**src/rtl/apb_pkg.sv**
```systemverilog
// Shared types and constants for the APB requester and its wait counter.
package apb_pkg;

   // Transfer phases of the APB requester.
   typedef enum logic [1:0] {
      IDLE   = 2'd0,
      SETUP  = 2'd1,
      ACCESS = 2'd2
   } apb_state_e;

   // Slave select encoding carried in the top request address bit.
   localparam logic SLV1 = 1'b0;
   localparam logic SLV2 = 1'b1;

   // The register slaves only decode the first four word addresses.
   localparam int SLV_ADDR_LIMIT = 4;

   localparam int DEF_DATA_W = 16;
   localparam int DEF_ADDR_W = 3;

endpackage

```
**src/rtl/apb_master_if.sv**
```systemverilog
// Request/response port plus the APB bus towards the two register slaves.
interface apb_master_if #(
   parameter int DATA_W = 16,
   parameter int ADDR_W = 3
);
   logic              req_valid;
   logic              req_ready;
   logic              req_write;
   logic [ADDR_W:0]   req_addr;
   logic [DATA_W-1:0] req_wdata;
   logic              resp_valid;
   logic [DATA_W-1:0] resp_rdata;
   logic              resp_err;
   logic [ADDR_W-1:0] Paddr;
   logic              Pwrite;
   logic [DATA_W-1:0] Pwdata;
   logic              Psel1;
   logic              Psel2;
   logic              Penable;
   logic              Pready1;
   logic              Pready2;
   logic [DATA_W-1:0] Prdata1;
   logic [DATA_W-1:0] Prdata2;

   modport master (
      input  req_valid, req_write, req_addr, req_wdata,
      output req_ready, resp_valid, resp_rdata, resp_err,
      output Paddr, Pwrite, Pwdata, Psel1, Psel2, Penable,
      input  Pready1, Pready2, Prdata1, Prdata2
   );

   modport slave (
      output req_valid, req_write, req_addr, req_wdata,
      input  req_ready, resp_valid, resp_rdata, resp_err,
      input  Paddr, Pwrite, Pwdata, Psel1, Psel2, Penable,
      output Pready1, Pready2, Prdata1, Prdata2
   );
endinterface

```
**src/rtl/apb_wait_counter.sv**
```systemverilog
// Counts ACCESS cycles spent waiting on Pready; flags the last allowed cycle.
module apb_wait_counter #(
   parameter int TIMEOUT = 16
) (
   input  logic clk,
   input  logic rst,
   input  logic clr,
   input  logic en,
   output logic expired
);
   // Count never exceeds TIMEOUT-1, so clog2(TIMEOUT) bits suffice.
   localparam int CNT_W = (TIMEOUT > 1) ? $clog2(TIMEOUT) : 1;

   logic [CNT_W-1:0] cnt_q, cnt_d;

   // Next count: clear has priority over increment.
   always_comb begin
      cnt_d = cnt_q;
      if (clr) begin
         cnt_d = '0;
      end else if (en) begin
         cnt_d = cnt_q + CNT_W'(1);
      end
   end

   // Count register.
   always_ff @(posedge clk) begin
      if (rst) begin
         cnt_q <= '0;
      end else begin
         cnt_q <= cnt_d;
      end
   end

   assign expired = (cnt_q == CNT_W'(TIMEOUT - 1));

endmodule

```
**src/rtl/apb_master.sv**
```systemverilog
// Single-outstanding APB requester for two register slaves.
module apb_master
   import apb_pkg::*;
#(
   parameter int DATA_W  = DEF_DATA_W,
   parameter int ADDR_W  = DEF_ADDR_W,
   parameter int TIMEOUT = 16
) (
   input  logic         Pclk,
   input  logic         Prst,
   apb_master_if.master bus
);
   apb_state_e        state_q, state_d;
   logic [ADDR_W-1:0] addr_q, addr_d;
   logic              write_q, write_d;
   logic [DATA_W-1:0] wdata_q, wdata_d;
   logic              slv_q, slv_d;
   logic              resp_valid_q, resp_valid_d;
   logic              resp_err_q, resp_err_d;
   logic [DATA_W-1:0] resp_rdata_q, resp_rdata_d;

   logic              cnt_clr, cnt_en, cnt_expired;
   logic              pready_sel;
   logic [DATA_W-1:0] prdata_sel;
   logic              decode_err;

   // Only the selected slave's ready and data are ever looked at.
   assign pready_sel = (slv_q == SLV2) ? bus.Pready2 : bus.Pready1;
   assign prdata_sel = (slv_q == SLV2) ? bus.Prdata2 : bus.Prdata1;
   assign decode_err = (32'(bus.req_addr[ADDR_W-1:0]) >= SLV_ADDR_LIMIT);

   apb_wait_counter #(.TIMEOUT(TIMEOUT)) u_wait_counter (
      .clk     (Pclk),
      .rst     (Prst),
      .clr     (cnt_clr),
      .en      (cnt_en),
      .expired (cnt_expired)
   );

   // Next-state, captured request fields and the response pulse.
   always_comb begin
      state_d      = state_q;
      addr_d       = addr_q;
      write_d      = write_q;
      wdata_d      = wdata_q;
      slv_d        = slv_q;
      resp_valid_d = 1'b0;
      resp_err_d   = 1'b0;
      resp_rdata_d = '0;
      cnt_clr      = 1'b1;
      cnt_en       = 1'b0;
      case (state_q)
         IDLE: begin
            if (bus.req_valid) begin
               addr_d  = bus.req_addr[ADDR_W-1:0];
               write_d = bus.req_write;
               wdata_d = bus.req_wdata;
               slv_d   = bus.req_addr[ADDR_W];
               if (decode_err) begin
                  resp_valid_d = 1'b1;
                  resp_err_d   = 1'b1;
               end else begin
                  state_d = SETUP;
               end
            end
         end
         SETUP: begin
            state_d = ACCESS;
         end
         ACCESS: begin
            cnt_clr = 1'b0;
            if (pready_sel) begin
               resp_valid_d = 1'b1;
               resp_rdata_d = write_q ? '0 : prdata_sel;
               state_d      = IDLE;
            end else if (cnt_expired) begin
               resp_valid_d = 1'b1;
               resp_err_d   = 1'b1;
               state_d      = IDLE;
            end else begin
               cnt_en = 1'b1;
            end
         end
         default: begin
            state_d = IDLE;
         end
      endcase
   end

   // State and datapath registers; reset also abandons any transfer in flight.
   always_ff @(posedge Pclk) begin
      if (Prst) begin
         state_q      <= IDLE;
         addr_q       <= '0;
         write_q      <= 1'b0;
         wdata_q      <= '0;
         slv_q        <= SLV1;
         resp_valid_q <= 1'b0;
         resp_err_q   <= 1'b0;
         resp_rdata_q <= '0;
      end else begin
         state_q      <= state_d;
         addr_q       <= addr_d;
         write_q      <= write_d;
         wdata_q      <= wdata_d;
         slv_q        <= slv_d;
         resp_valid_q <= resp_valid_d;
         resp_err_q   <= resp_err_d;
         resp_rdata_q <= resp_rdata_d;
      end
   end

   // Selects and enable are pure decodes of the phase, so only one Psel can be high.
   assign bus.req_ready  = (state_q == IDLE);
   assign bus.Psel1      = (state_q != IDLE) && (slv_q == SLV1);
   assign bus.Psel2      = (state_q != IDLE) && (slv_q == SLV2);
   assign bus.Penable    = (state_q == ACCESS);
   assign bus.Paddr      = addr_q;
   assign bus.Pwrite     = write_q;
   assign bus.Pwdata     = wdata_q;
   assign bus.resp_valid = resp_valid_q;
   assign bus.resp_err   = resp_err_q;
   assign bus.resp_rdata = resp_rdata_q;

endmodule

```
**src/flat_wrapper.sv**
```systemverilog
// flat-port wrapper written by rule: the top's interface ports become plain ports
module apb_master_flat import apb_pkg::*;
#(
   parameter int DATA_W  = DEF_DATA_W,
   parameter int ADDR_W  = DEF_ADDR_W,
   parameter int TIMEOUT = 16
)
  (Pclk, Prst, bus_req_valid, bus_req_write, bus_req_addr, bus_req_wdata, bus_req_ready, bus_resp_valid, bus_resp_rdata, bus_resp_err, bus_Paddr, bus_Pwrite, bus_Pwdata, bus_Psel1, bus_Psel2, bus_Penable, bus_Pready1, bus_Pready2, bus_Prdata1, bus_Prdata2);
  apb_master_if #(.DATA_W(DATA_W), .ADDR_W(ADDR_W)) bus_i ();
  input  logic Pclk;
  input  logic Prst;
  input wire logic [$bits(bus_i.req_valid)-1:0] bus_req_valid;
  input wire logic [$bits(bus_i.req_write)-1:0] bus_req_write;
  input wire logic [$bits(bus_i.req_addr)-1:0] bus_req_addr;
  input wire logic [$bits(bus_i.req_wdata)-1:0] bus_req_wdata;
  output wire logic [$bits(bus_i.req_ready)-1:0] bus_req_ready;
  output wire logic [$bits(bus_i.resp_valid)-1:0] bus_resp_valid;
  output wire logic [$bits(bus_i.resp_rdata)-1:0] bus_resp_rdata;
  output wire logic [$bits(bus_i.resp_err)-1:0] bus_resp_err;
  output wire logic [$bits(bus_i.Paddr)-1:0] bus_Paddr;
  output wire logic [$bits(bus_i.Pwrite)-1:0] bus_Pwrite;
  output wire logic [$bits(bus_i.Pwdata)-1:0] bus_Pwdata;
  output wire logic [$bits(bus_i.Psel1)-1:0] bus_Psel1;
  output wire logic [$bits(bus_i.Psel2)-1:0] bus_Psel2;
  output wire logic [$bits(bus_i.Penable)-1:0] bus_Penable;
  input wire logic [$bits(bus_i.Pready1)-1:0] bus_Pready1;
  input wire logic [$bits(bus_i.Pready2)-1:0] bus_Pready2;
  input wire logic [$bits(bus_i.Prdata1)-1:0] bus_Prdata1;
  input wire logic [$bits(bus_i.Prdata2)-1:0] bus_Prdata2;
  assign bus_i.req_valid = bus_req_valid;
  assign bus_i.req_write = bus_req_write;
  assign bus_i.req_addr = bus_req_addr;
  assign bus_i.req_wdata = bus_req_wdata;
  assign bus_req_ready = bus_i.req_ready;
  assign bus_resp_valid = bus_i.resp_valid;
  assign bus_resp_rdata = bus_i.resp_rdata;
  assign bus_resp_err = bus_i.resp_err;
  assign bus_Paddr = bus_i.Paddr;
  assign bus_Pwrite = bus_i.Pwrite;
  assign bus_Pwdata = bus_i.Pwdata;
  assign bus_Psel1 = bus_i.Psel1;
  assign bus_Psel2 = bus_i.Psel2;
  assign bus_Penable = bus_i.Penable;
  assign bus_i.Pready1 = bus_Pready1;
  assign bus_i.Pready2 = bus_Pready2;
  assign bus_i.Prdata1 = bus_Prdata1;
  assign bus_i.Prdata2 = bus_Prdata2;
  apb_master #(.DATA_W(DATA_W), .ADDR_W(ADDR_W), .TIMEOUT(TIMEOUT)) u_core (.Pclk(Pclk), .Prst(Prst), .bus(bus_i));
endmodule
```
**config.mk**
```make
export PLATFORM = ihp-sg13g2
export DESIGN_NAME = apb_master_flat
export DESIGN_NICKNAME = d
export VERILOG_FILES = /design/src/rtl/apb_pkg.sv /design/src/rtl/apb_master_if.sv /design/src/rtl/apb_wait_counter.sv /design/src/rtl/apb_master.sv /design/src/flat_wrapper.sv
export SDC_FILE = /design/constraint.sdc
export NUM_CORES = 1
export LEC_CHECK = 0
export ABC_AREA = 1
export BUFFER_PORTS_ARGS = -buffer_cell sg13g2_buf_2
export CAP_MARGIN = 20
export CORE_AREA = 20 20 123 100
export CTS_CLUSTER_DIAMETER = 100
export DETAILED_ROUTE_END_ITERATION = 7
export DIE_AREA = 0 0 143 120
export MAX_ROUTING_LAYER = Metal4
export PLACE_DENSITY = 0.9
export SYNTH_ARGS = -nofsm -noshare
export SYNTH_HDL_FRONTEND = slang
export SYNTH_SLANG_ARGS = --single-unit
export TNS_END_PERCENT = 30
```
**constraint.sdc**
```tcl
create_clock -name Pclk -period 1 [get_ports Pclk]
set_input_delay 0.1 -clock Pclk [delete_from_list [all_inputs] [get_ports Pclk]]
set_output_delay 0.1 -clock Pclk [all_outputs]
set_load 0.05 [all_outputs]
```
==> results of run 1 <==
[final cells by class]
| type | count | area (um^2) |
|---|---|---|
| clock inverters | 3 | 16.3 |
| clock buffers | 9 | 131 |
| tie cells | 45 | 327 |
| fillers | 380 | 2620 |
| multi-input cells | 130 | 1180 |
| repair buffers | 119 | 1110 |
| inverters | 27 | 167 |
| flip-flops and latches | 45 | 2210 |
[synthesized netlist by cell type]
library cell and count:
a21oi_1 34, a21oi_2 10, buf_1 4, buf_2 2
buf_4 3, buf_8 2, dfrbpq_1 45, inv_1 24
inv_2 1, inv_4 1, inv_8 1, nand2_1 42
nand2_2 5, nand2b_1 1, nand3_1 7, nor2_1 3
nor2_2 3, nor2b_1 1, nor3_1 2, o21ai_1 21
tiehi 1, xor2_1 1
[where the power goes]
group | switching, mW | total (mW) | internal (mW)
Combinational | 0.313 | 0.481 | 0.167
Clock | 0.381 | 0.721 | 0.339
Sequential | 0.0268 | 2.55 | 2.52
Total | 0.721 | 3.75 | 3.03
[critical path, delay by kind of cell (launching register included)]
family / cells / cell delay [ns]
buffers and inverters: 3 / 0.31
flip-flops: 1 / 0.22
AND/OR/NAND/NOR: 1 / 0.08
[state kept, by name, indices dropped and copies added (netlist names)]
name / count
u_core.bus.resp_err: 1
u_core.slv_q: 1
u_core.bus.Paddr: 3
u_core.bus.resp_rdata: 16
u_core.bus.resp_valid: 1
u_core.u_wait_counter.cnt_q: 4
u_core.state_q: 2
u_core.bus.Pwdata: 16
u_core.bus.Pwrite: 1
[worst max-delay path by stage]
stage	end	startpoint
after floorplan	u_core.slv_q	u_core.state_q[0]
after global placement	u_core.bus.resp_rdata[8]	u_core.state_q[0]
after detailed placement	u_core.bus.resp_rdata[13]	u_core.state_q[0]
after CTS	bus_Psel2	u_core.slv_q
after global routing	bus_Psel1	u_core.slv_q
final	bus_Psel1	u_core.slv_q
[cells by family (layout without fill, tap and decap cells)]
family	Yosys count	after routing	synth area share (%)
flops	45	45	59.8
buf+inv	38	158	8.26
other cells	1	45	0.197
xor+xnor	1	1	0.394
simple gates	64	64	13.9
compound gates	65	65	17.5
[layer usage]
layer / routed length, um / vias to the layer above / share of wire (%) / track usage (%)
Metal1: - / 1004 / - / -
Metal2: 4790 / 774 / 56 / 17.7
Metal3: 3530 / 39 / 41 / 10.8
Metal4: 227 / 0 / 2.7 / 0.165
Metal5: 0 / - / 0 / -
[stage by stage]
stage                     area, um^2  hold slack (ns)
after floorplan                 4010            0.153
after global placement          4920            0.230
after detailed placement        4920            0.236
after CTS                       5110          0.00643
after global routing            5150           0.0177
final                           5150           0.0428
[repair_timing]
action	4_1_cts	5_1_grt
hold buffers	1	1
endpoints found under the setup margin	2	12
hold endpoints to repair	1	3
gates resized for setup	6	8
==> reports/results.ini, run 1 <==
[run_status]
status=completed

[floorplan]
die_x_um=143
ios=100
initial_core_util_pct=47.5
rows=20
die_h_um=120
dieArea_um2=17200
nWellTaps=0
core_um2=7770

[synthesis]
syn_area_um2=3690
ys_warn_count=1
seq_area_frac_synth_pct=59.8
synth.distinct_cells=22
yosys.area.top_type=dfrbpq_1
avgSynthCellArea_um2=17.2
synth_top_area_share_pct=59.8
synthCells=214
ys_ff_latch=45
ys_top_cells_by_area=dfrbpq_1 (60%), a21oi_1 (8.4%), nand2_1 (8.3%)

[timing]
fin_ws_ns=0.0701
final_max_slew_viol_count=0
setup_viol=0
worstMarginPinSlew_ns=0.160
finalHoldViolations=0
drv_fanout=0
period_share_pct=93.0
setup_tns_ns=0
slew_headroom_pct=93.6
period_needed_ns=0.930
rsz0062_at_grt=false
fmax_ghz=1.08
fin_skew_ns=0.00357

[power]
report.power.total_mw=3.75
p_leak_nw=198
peakVddDrop_mv=9.56
p_per_area_nw_per_um2=729

[detailed_routing]
wire_per_inst_um=22.6
drcViolationCount=0
detail_route.first_pass.iterations=4
drt_iter0_drc=46
via_count=1817
totalWireLength_um=8550
viasPerCell=4.81
detail-route-antenna-nets=0

[placement]
dp_slack_ns=0.0458
io_buffers=99
hpwl_um=7110
place.gp.congestion=0.689
placedCellCount=364

[final_layout]
final_core_util_pct=66.3
finalNetCount=435
layoutNonFillerInstCount=378
layout-drive-gt1-share_pct=37.6
layout_commonest_cell=buf_2
synthToLayoutAreaGrowth_pct=39.5
final_cell_mix=buf_2 (102), tiehi (45), nand2_1 (42), dfrbpq_1 (42), a21oi_1 (34)
n_antenna_cell=0

[worst_setup_path]
r2r_slack_ns=0.09
crit_slowest_cell=dfrbpq_2
reg2reg_depth=5
slowest_delay_ns=0.22
worstReg2RegEnd=u_core.bus.resp_rdata[5]
timing.rr.start=u_core.state_q[0]
cp_data_arrival_time_ns=0.83
cp_max_fo=8
cp.required_ns=0.90
end_kind=primary output
path_cells=buf_2 -> buf_4 -> nor2_2 -> buf_8
path_class=flop to primary output
start_kind=flop

[clock_tree]
htreeDepth=3
cts_root_buf=buf_4
cts_tree=done
clockBufferDepth=2
cts_setup_buffers=0
clock_latency_ns=0.23
cts_buffers=9
clk_pin_slew_ns=0.04
clock-sinks=45

[flow_run]
drv_cap=0

[worst_hold_path]
min_to=u_core.bus.resp_rdata[0]
hold-path-cell-count=3
hold_class=input pin to flop
hp-start=bus_Prdata1[0]

[global_route]
grt_pass1_vias=1893
grt-ovfl-total=0
antenna_found_initial=0
grt_first_pass_wirelength_um=12700
grt_start_max_net_pins=9
track_usage_pct=9.67

Note: power is estimated with default switching activity, not from simulation.
==> inputs of run 2 (changes only) <==
Settings changed: CORE_AREA 20 20 123 100 to 18 18 126 103, DIE_AREA 0 0 143 120 to 0 0 144 121, PLACE_DENSITY 0.9 to 0.86.
Clock period 1 ns to 0.85 ns, I/O delays scaled along.
==> reports/results.ini, run 2 (synthesized netlist as in run 1, its figures left out) <==
[run_status]
status=finished with violations
violations=negative setup slack

[clock_tree]
clock-sinks=45  ; unchanged
clk_pin_slew_ns=0.05  ; about the same
cts_root_buf=buf_4
clock_latency_ns=0.23  ; about the same
htreeDepth=3  ; unchanged
cts_buffers=9  ; unchanged
cts_tree=done
clockBufferDepth=2  ; unchanged

[worst_setup_path]
r2r_slack_ns=-0.07  ; -0.16 ns
path_cells=buf_8 -> inv_8 -> nand2_2 -> nand2_2 -> nand3_1 -> buf_8 -> buf_2 -> a21oi_1
path_delay_family=buffers and inverters
crit_slowest_cell=dfrbpq_2
path_class=flop to flop
path_buf_inv=4  ; +1
cp_max_fo=7  ; -1
slowest_delay_ns=0.22  ; about the same
cp_data_arrival_time_ns=1.03  ; +0.20 ns
start_kind=flop
cp.required_ns=0.96  ; +0.06 ns
worstReg2RegEnd=u_core.bus.resp_rdata[2]
end_kind=flop
timing.rr.start=u_core.slv_q
reg2reg_depth=8  ; +3

[flow_run]
drv_cap=0  ; unchanged

[timing]
setup_viol=24  ; +24
worstMarginPinSlew_ns=0.160  ; +0.00000715 ns
fin_ws_ns=-0.0729  ; -0.143 ns
rsz0062_at_grt=true
period_needed_ns=0.923
drv_fanout=0  ; unchanged
slew_headroom_pct=93.6  ; about the same
finalHoldViolations=0  ; unchanged
period_share_pct=109
final_max_slew_viol_count=0  ; unchanged
hold_slack_ns=0.0267  ; -0.0161 ns
fin_skew_ns=0.00423  ; +0.000668 ns
fmax_ghz=1.08

[power]
p_per_area_nw_per_um2=816  ; +12%
report.power.total_mw=4.60  ; +23%
peakVddDrop_mv=9.37  ; -2.0%
p_leak_nw=241  ; +22%

[global_route]
track_usage_pct=9.79  ; +0.12 points
grt_first_pass_wirelength_um=13200  ; +4.0%
antenna_found_initial=0  ; unchanged
grt_pass1_vias=2016  ; +6.5%
grt-ovfl-total=0  ; unchanged
grt_start_max_net_pins=9  ; unchanged

[detailed_routing]
totalWireLength_um=8830  ; +3.3%
via_count=1910  ; +5.1%
viasPerCell=4.70  ; -2.1%
drt_iter0_drc=78  ; +70%
drcViolationCount=0  ; unchanged
wire_per_inst_um=21.7  ; -3.8%
detail-route-antenna-nets=0  ; unchanged
detail_route.first_pass.iterations=6  ; +2

[worst_hold_path]
min_to=u_core.bus.resp_rdata[12]
hp-start=bus_Prdata1[12]
hold_class=input pin to flop
hold-path-cell-count=3  ; unchanged

[final_layout]
finalNetCount=459  ; +5.5%
synthToLayoutAreaGrowth_pct=52.9
layout-drive-gt1-share_pct=40.1  ; +2.6 points
layout_commonest_cell=buf_2
n_antenna_cell=0  ; unchanged
final_cell_mix=buf_2 (103), tiehi (45), dfrbpq_1 (42)
layoutNonFillerInstCount=406  ; +7.4%

[floorplan]
rows=22  ; +10%
nWellTaps=0  ; unchanged
core_um2=8940  ; +15%
die_h_um=121  ; +0.83%
ios=100  ; unchanged
die_x_um=144  ; +0.70%
initial_core_util_pct=41.3  ; -6.2 points
dieArea_um2=17400  ; +1.5%

[placement]
hpwl_um=7020  ; -1.3%
placedCellCount=377  ; +3.6%
io_buffers=99  ; unchanged
place.gp.congestion=0.691  ; +0.25%

-- run 2: cell types whose count changed in the layout (fill, tap and decap cells not counted), sizes merged --
cell         change
dlygate4sd3      -1
buf             +29
-- run 2: cell type report --
cell class                      count  area, um^2
Fill cell                         482        3300
Clock inverter                      3        16.3
Tie cell                           45         327
Timing Repair Buffer              143        1530
Multi-Input combinational cell    130        1230
Sequential cell                    45        2210
Clock buffer                       13         160
Inverter                           27         167
-- run 2: worst max-delay path by stage --
stage	startpoint	endpoint	slack, ns	cells after the start
2_1_floorplan	u_core.state_q[0]	u_core.slv_q	-0.08	5
3_3_place_gp	u_core.slv_q	u_core.bus.resp_rdata[8]	0.004	6
3_5_place_dp	u_core.slv_q	u_core.bus.resp_rdata[1]	-0.05	6
4_1_cts	u_core.slv_q	u_core.bus.resp_rdata[8]	-0.04	8
5_1_grt	u_core.slv_q	u_core.bus.resp_rdata[14]	-0.11	8
6_report	u_core.slv_q	u_core.bus.resp_rdata[2]	-0.07	8
-- run 2: what timing repair did --
item                       in CTS  in global routing
pin swaps                       6                  8
setup buffers                   8                  5
hold buffers                    1                  0
resized for setup              28                 15
cloned                          0                  0
setup endpoints to repair      21                 48
hold endpoints to repair        1                  0
-- run 2: per-layer routing --
| layer | vias up | track usage (%) | wire length, um |
|---|---|---|---|
| Metal5 | - | - | 0 |
| Metal4 | 0 | 0 | 86 |
| Metal3 | 22 | 10.5 | 3670 |
| Metal2 | 825 | 18.6 | 5070 |
| Metal1 | 1063 | - | - |
-- run 2: per-stage QoR --
stage | setup slack (ns) | util [%] | setup TNS (ns) | instance area, um^2
final | -0.0729 | 63.1 | -1.22 | 5640
after global routing | -0.108 | 63.1 | -2.64 | 5640
after CTS | -0.0419 | 61.3 | -0.681 | 5480
after detailed placement | -0.0502 | 56.5 | -0.507 | 5050
after global placement | 0.00418 | 56.5 | 0 | 5050
after floorplan | -0.0837 | - | -1.82 | 4010
-- run 2: report_power, final --
group          internal [mW]  switching, mW  total, mW
registers               2.97         0.0314       3.00
logic                  0.279          0.397      0.677
clock network          0.452          0.476      0.929
total                   3.70          0.905       4.60
-- run 2: worst min-delay path, stage by stage --
cell     delay (ns)
buf_2          0.06
nand2_1        0.04
a21oi_2        0.05
